==> src/rtl/restador_serial_7_bits.sv <==
// restador_serial_7_bits
//   Bit-serial unsigned subtractor: diferencia = (A - B) mod 2^WIDTH,
//   processed LSB first, one bit per clock. A start pulse in IDLE captures
//   the operands; WIDTH edges later the result is written and done pulses.
//   Results are held until the next completed operation.
//
// Ports
//   clk        : system clock, rising edge
//   rst        : synchronous active-high reset (aborts any operation)
//   start      : launch request, only looked at while idle
//   A, B       : minuend / subtrahend, captured on the accepted start edge
//   busy       : high while an operation is in progress
//   done       : one-cycle pulse on the edge the result is written
//   diferencia : (A - B) mod 2^WIDTH, held between operations
//   borrow     : 1 when A < B (borrow out of the MSB), held with diferencia
module restador_serial_7_bits #(
  parameter int WIDTH = 7
) (
  input  logic             clk,
  input  logic             rst,
  input  logic             start,
  input  logic [WIDTH-1:0] A,
  input  logic [WIDTH-1:0] B,
  output logic             busy,
  output logic             done,
  output logic [WIDTH-1:0] diferencia,
  output logic             borrow
);

  localparam int CNT_W = $clog2(WIDTH + 1);
  localparam logic [CNT_W-1:0] LAST = CNT_W'(WIDTH - 1);

  typedef enum logic {IDLE, RUN} state_t;

  state_t           state;
  logic [WIDTH-1:0] reg_a;
  logic [WIDTH-1:0] reg_b;
  logic [WIDTH-1:0] res;
  logic             br;
  logic [CNT_W-1:0] cnt;

  logic             a0;
  logic             b0;
  logic             d;
  logic             br_next;
  logic [WIDTH-1:0] res_next;

  // One full-subtractor cell applied to the current LSBs. The new bit enters
  // the result from the MSB side so that after WIDTH shifts bit 0 sits at
  // position 0; res_next already contains the current bit, which lets the
  // completion edge publish the finished word without an extra cycle.
  always_comb begin
    a0       = reg_a[0];
    b0       = reg_b[0];
    d        = a0 ^ b0 ^ br;
    br_next  = (~a0 & b0) | (~(a0 ^ b0) & br);
    res_next = {d, res[WIDTH-1:1]};
  end

  always_ff @(posedge clk) begin
    if (rst) begin
      state      <= IDLE;
      reg_a      <= '0;
      reg_b      <= '0;
      res        <= '0;
      br         <= 1'b0;
      cnt        <= '0;
      busy       <= 1'b0;
      done       <= 1'b0;
      diferencia <= '0;
      borrow     <= 1'b0;
    end else begin
      done <= 1'b0;
      case (state)
        IDLE: begin
          if (start) begin
            reg_a <= A;
            reg_b <= B;
            br    <= 1'b0;
            cnt   <= '0;
            busy  <= 1'b1;
            state <= RUN;
          end
        end
        RUN: begin
          // start is deliberately not examined here: no restart, no queueing.
          reg_a <= reg_a >> 1;
          reg_b <= reg_b >> 1;
          res   <= res_next;
          br    <= br_next;
          cnt   <= cnt + CNT_W'(1);
          if (cnt == LAST) begin
            diferencia <= res_next;
            borrow     <= br_next;
            done       <= 1'b1;
            busy       <= 1'b0;
            state      <= IDLE;
          end
        end
        default: state <= IDLE;
      endcase
    end
  end

endmodule

==> config.mk <==
export PLATFORM = asap7
export DESIGN_NAME = restador_serial_7_bits
export DESIGN_NICKNAME = d
export VERILOG_FILES = /design/src/rtl/restador_serial_7_bits.sv
export SDC_FILE = /design/constraint.sdc
export NUM_CORES = 1
export LEC_CHECK = 0
export CORE_MARGIN = 1.2
export CORE_UTILIZATION = 35
export CORNER = WC
export DETAILED_ROUTE_END_ITERATION = 7
export DONT_BUFFER_PORTS = 1
export HOLD_SLACK_MARGIN = 5.0
export PLACE_DENSITY = 0.63
export SYNTH_ARGS = -nofsm -noshare
export SYNTH_HDL_FRONTEND = slang
export SYNTH_SLANG_ARGS = --single-unit
==> constraint.sdc <==
# times in ps, capacitances in fF
create_clock -name clk -period 485 [get_ports clk]
set_input_delay 97 -clock clk [delete_from_list [all_inputs] [get_ports clk]]
set_output_delay 97 -clock clk [all_outputs]
set_load 2 [all_outputs]
==> impl_metrics.ini, run 1 <==
[timing]
fin_skew_ps = 7.87
fmax_mhz = 2820
hold_violations = 0
min_period_ps = 355
max_slew_margin_pct = 52.6
period_share_pct = 73.2
setup_tns_ps = 0
rsz0062_at_grt = no
setup_viol = 0
slew_viol_final = 0
fin_ws_ps = 130
worst_slew_pin_slew_ps = 152

[setup_path]
cpMaxStageDelayCell = DFFHQNx1
max_stage_delay_ps = 134
cp_max_fo = 10
worstRegToRegCells = 3
cp-end-kind = flip-flop
path_cells = OR4x1 > OR2x2 > OAI22x1
worstPathArrival_ps = 404
cp-start-kind = flip-flop
cp_top_family = simple AND/OR/NAND/NOR gates
required_ps = 534
crit_cells = 3
critical_path_class = flip-flop to flip-flop
critical_path_buf_inv_count = 0

[global_routing]
grt_max_degree = 31
grt_pass1_wl_um = 560
grt_pass1_vias = 1187
grt.total_usage_pct = 3.96
gr-total-overflow = 0

[synth]
synth_top_area_share_pct = 46.1
ys_seq_area_share_pct = 46.1
netlist_top_cells_area = DFFHQNx1 (46%), AOI211x1 (9.5%), OA211x2 (9.5%)
syn_area_per_cell_um2 = 0.143
yosys_warnings = 1
ys_types = 20
synth-seq-cells = 35
syn-instance-count = 155
synthesis.area_um2 = 22.1
synth_fp_nets = 173
synth.largest_area_cell = DFFHQNx1

[floorplan]
start_util_pct = 37.2
die_h_um = 10.4
ios = 27
die_w_um = 10.4
core_area_um2 = 59.6
die-area_um2 = 107
rows = 28

[clock_tree]
clk_pin_slew_ps = 49
cts.sinks = 35
cts_made_buffers = 5
cts_htree_levels = 2
cts_resized = 0
clockBufferDepth = 2
root_buffer = BUFx2
insertion_delay_ps = 75
cts_tree = done

[cells_and_area]
final_common_cell = DFFHQNx1
layout-drive-gt1-share_pct = 25.5
final_core_util_pct = 39.1
area_delta_synth_final_pct = 5.14
multi_input_area_um2 = 9.70
regArea_um2 = 10.2
final_cell_mix = DFFHQNx1 (35), INVx1 (20), NAND2x1 (19)
n_antenna_cell = 0
final_nets = 166
n_fill_cell = 277

[power]
power.leakage_nw = 223
ir_worst_vdd_uv = 987
p_per_area_nw_per_um2 = 5350

[place]
dp_hpwl_um = 251
dp_slack_ps = 139
io_buffers = 0
place_congestion = 0.492

[detailed_routing]
avgRoutedWirePerCell_um = 1.65
drtIter0Drc = 24
drt_first_pass_iters = 4
final_antenna_net_count = 0
vias_per_cell = 6.08
drc = 0
routed_wl_um = 338
vias = 1247

[run]
cap_violations = 0

[min_path]
hold_path_class = input port to flip-flop
hold_depth = 2

[status]
status = complete, no violations
## power by group
group | total (W) | switching (W) | internal (W)
Combinational | 0.0000141 | 0.00000716 | 0.00000687
Sequential | 0.0000741 | 0.00000287 | 0.0000711
Clock | 0.0000363 | 0.0000207 | 0.0000156
## through the flow
step | power, W | area [µm²] | hold slack (ps) | cells
floorplan | 0.0000920 | 22.1 | 74.5 | 155
global placement | 0.0000902 | 22.5 | 77.1 | 196
detailed placement | 0.0000905 | 22.5 | 77.6 | 196
CTS | 0.000125 | 23.3 | 38.6 | 205
global route | 0.000129 | 23.3 | 33.6 | 205
finish | 0.000125 | 23.3 | 41.5 | 205
## routing by layer
| layer | vias to the layer above | GRT usage, % | share of wire (%) | wire, µm |
|---|---|---|---|---|
| M7 | - | 0 | 0 | 0 |
| M6 | 0 | 0 | 0 | 0 |
| M5 | 0 | 1.03 | 2.7 | 9 |
| M4 | 11 | 2.40 | 8.9 | 30 |
| M3 | 58 | 7.00 | 44 | 149 |
| M2 | 674 | 9.00 | 44 | 149 |
| M1 | 504 | - | - | - |
## kinds of logic after synthesis
| group | synth area share [%] |
|---|---|
| AO/OA/AOI/OAI | 28.0 |
| adder cells (fa/ha/maj) | 0.922 |
| XOR/XNOR | 0.724 |
| AND/OR/NAND/NOR | 14.2 |
| buffers and inverters | 10.1 |
| flip-flops | 46.1 |
## worst paths after layout
kind / startpoint / end / slack, ps
max reg2reg: state / borrow / 130
max: state / borrow / 130
min: start / reg_a[5] / 41
min reg2reg: res[4] / diferencia[3] / 73
## worst register-to-register path, stage by stage (launching register included)
cell      delay [ps]
DFFHQNx1         134
OR4x1             96
OR2x2             71
OAI22x1           29
## layout make-up
type | instances | share of cell area [%]
Sequential cell | 35 | 43.8
Multi-Input combinational cell | 83 | 41.6
Tap cell | 56 | 7.01
Inverter | 21 | 4.01
Clock buffer | 8 | 2.88
Timing Repair Buffer | 2 | 0.626
## repair_timing
item,4_1_cts,5_1_grt
setup buffers,0,0
hold buffers,1,0
hold endpoints to repair,13,0
## registers in the layout, indices dropped and copies added, names as in the netlist
name / cells
cnt: 3
diferencia: 7
busy: 1
res: 6
done: 1
borrow: 1
reg_a: 7
state: 1
reg_b: 7
br: 1
## cell usage after synthesis
| library cell | count |
|---|---|
| AOI211x1 | 12 |
| AND2x2 | 1 |
| DFFHQNx1 | 35 |
| NAND2x2 | 1 |
| BUFx2 | 14 |
| OAI22x1 | 9 |
| OR2x2 | 3 |
| AO21x1 | 3 |
| OA21x2 | 3 |
| NOR2x1 | 4 |
| AND3x1 | 6 |
| AOI21x1 | 1 |
| INVx2 | 1 |
| FAx1 | 1 |
| OA211x2 | 18 |
| NAND2x1 | 19 |
| XNOR2x2 | 1 |
| BUFx6f | 2 |
| OR4x1 | 1 |
| INVx1 | 20 |
No activity file was read; power rests on OpenSTA's default activity.
==> run 2, diff against run 1 <==
clock period = 370 ps   (was 485 ps; I/O delays follow)
==> impl_metrics.ini, run 2 (synthesis gave the netlist of run 1 again) <==
[global_routing]
grt_pass1_vias = 1237
top_usage_layer = M2
use_m2_pct = 8.83
grt_max_degree = 31
grt.total_usage_pct = 4.10
gr-total-overflow = 0
use_m4_pct = 2.62
grt_pass1_wl_um = 576
m3_usage_pct = 7.42

[cells_and_area]
n_antenna_cell = 0
regArea_um2 = 10.2
final_cell_mix = DFFHQNx1 (35), INVx1 (20), NAND2x1 (19)
final_common_cell = DFFHQNx1
final_core_util_pct = 39.4
final_area_um2 = 23.5
final_nets = 169
area_delta_synth_final_pct = 6.12
n_fill_cell = 280
layout-drive-gt1-share_pct = 27.0
reg_top3 = diferencia x7, reg_a x7, reg_b x7
multi_input_area_um2 = 9.70

[power]
seqPwrFrac_pct = 58.8
intPower_w = 0.000123
pwr-share-comb_pct = 11.7
p_sw_w = 0.0000414
p_per_area_nw_per_um2 = 7000
power.leakage_nw = 226
clockPowerShare_pct = 29.5
p_sw_share_pct = 25.2
ir_worst_vdd_uv = 1300

[timing]
fin_ws_ps = 40.4
min_period_ps = 330
whs_ps = 19.2
setup_tns_ps = 0
fmax_mhz = 3030
period_share_pct = 89.1
rsz0062_at_grt = no
max_slew_margin_pct = 58.7
slew_viol_final = 0
worst_slew_pin_slew_ps = 132
setup_viol = 0
hold_violations = 0
fin_skew_ps = 8.20

[floorplan]
die-area_um2 = 107
rows = 28
ios = 27
die_w_um = 10.4
die_h_um = 10.4
start_util_pct = 37.2
core_area_um2 = 59.6

[status]
status = complete, no violations

[clock_tree]
cts_tree = done
clk_pin_slew_ps = 49
cts_post_setup_buffers_inserted = 0
root_buffer = BUFx2
clockBufferDepth = 2
cts_htree_levels = 2
cts_made_buffers = 5
cts.sinks = 35
insertion_delay_ps = 76

[detailed_routing]
drtIter0Drc = 35
avgRoutedWirePerCell_um = 1.66
vias = 1247
drt_first_pass_iters = 3
vias_per_cell = 6.00
drc = 0
routed_wl_um = 345
final_antenna_net_count = 0

[place]
place_congestion = 0.495
dp_hpwl_um = 261
io_buffers = 0
dp_slack_ps = 43.5
dpl_cell_area_um2 = 22.8

[setup_path]
max_stage_delay_ps = 102
cpMaxStageDelayCell = DFFHQNx1
cp_max_fo = 9
critical_path_class = flip-flop to flip-flop
path_cells = INVx1 > OR4x1 > OR2x2 > OAI22x1
required_ps = 421
cp-end-kind = flip-flop
cp-start-kind = flip-flop
worstPathArrival_ps = 381

[run]
cap_violations = 0

[min_path]
hold_path_class = input port to flip-flop
-- run 2: cell count changes in the layout (fill, tap and decap cells not counted), sizes merged --
cell	before	now
BUF	10	13
-- run 2: power groups by stage --
stage / clock [W] / sequential, W / combinational, W
finish: 0.0000485 / 0.0000968 / 0.0000193
CTS: 0.0000491 / 0.0000968 / 0.0000195
global route: 0.0000524 / 0.0000971 / 0.0000205
floorplan: 0 / 0.0000999 / 0.0000206
detailed placement: 0 / 0.000100 / 0.0000186
global placement: 0 / 0.000100 / 0.0000182
-- run 2: timing repair --
action / 4_1_cts / 5_1_grt
hold endpoints to repair: 13 / 0
hold buffers: 1 / 0
resized for setup: 0 / 0
-- run 2: worst paths after layout --
| kind | slack, ps | startpoint | end | depth (start not counted) |
|---|---|---|---|---|
| worst min register to register | 69 | res[4] | diferencia[3] | 1 |
| worst max-delay path | 40 | cnt[0] | diferencia[1] | 4 |
| worst max register to register | 40 | cnt[0] | diferencia[1] | 4 |
| worst min-delay path | 19 | start | reg_a[3] | 2 |
-- run 2: cell type report --
class                   instances  share of cell area [%]
clock buffers                   8                    2.85
inverters                      21                    3.97
multi-input cells              83                    41.3
flip-flops and latches         35                    43.4
well taps                      56                    6.95
repair buffers                  5                    1.55
-- run 2: per-layer routing --
metal / vias to the layer above / routed length [µm] / share of wire [%]
M7: - / 0 / 0
M4: 13 / 32 / 9.3
M1: 510 / - / -
M5: 0 / 13 / 3.8
M3: 55 / 154 / 45
M2: 669 / 144 / 42
M6: 0 / 0 / 0
-- run 2: per-stage QoR --
stage	std cells	total power, W
2_1_floorplan	155	0.000120
3_3_place_gp	199	0.000119
3_5_place_dp	199	0.000119
4_1_cts	208	0.000165
5_1_grt	208	0.000170
6_report	208	0.000165
-- run 2: worst max-delay path: cells and delay by family (launching register included) --
kind            cells  cell delay (ps)
compound gates      1               27
buf+inv             1               27
flops               1              102
simple gates        2              149
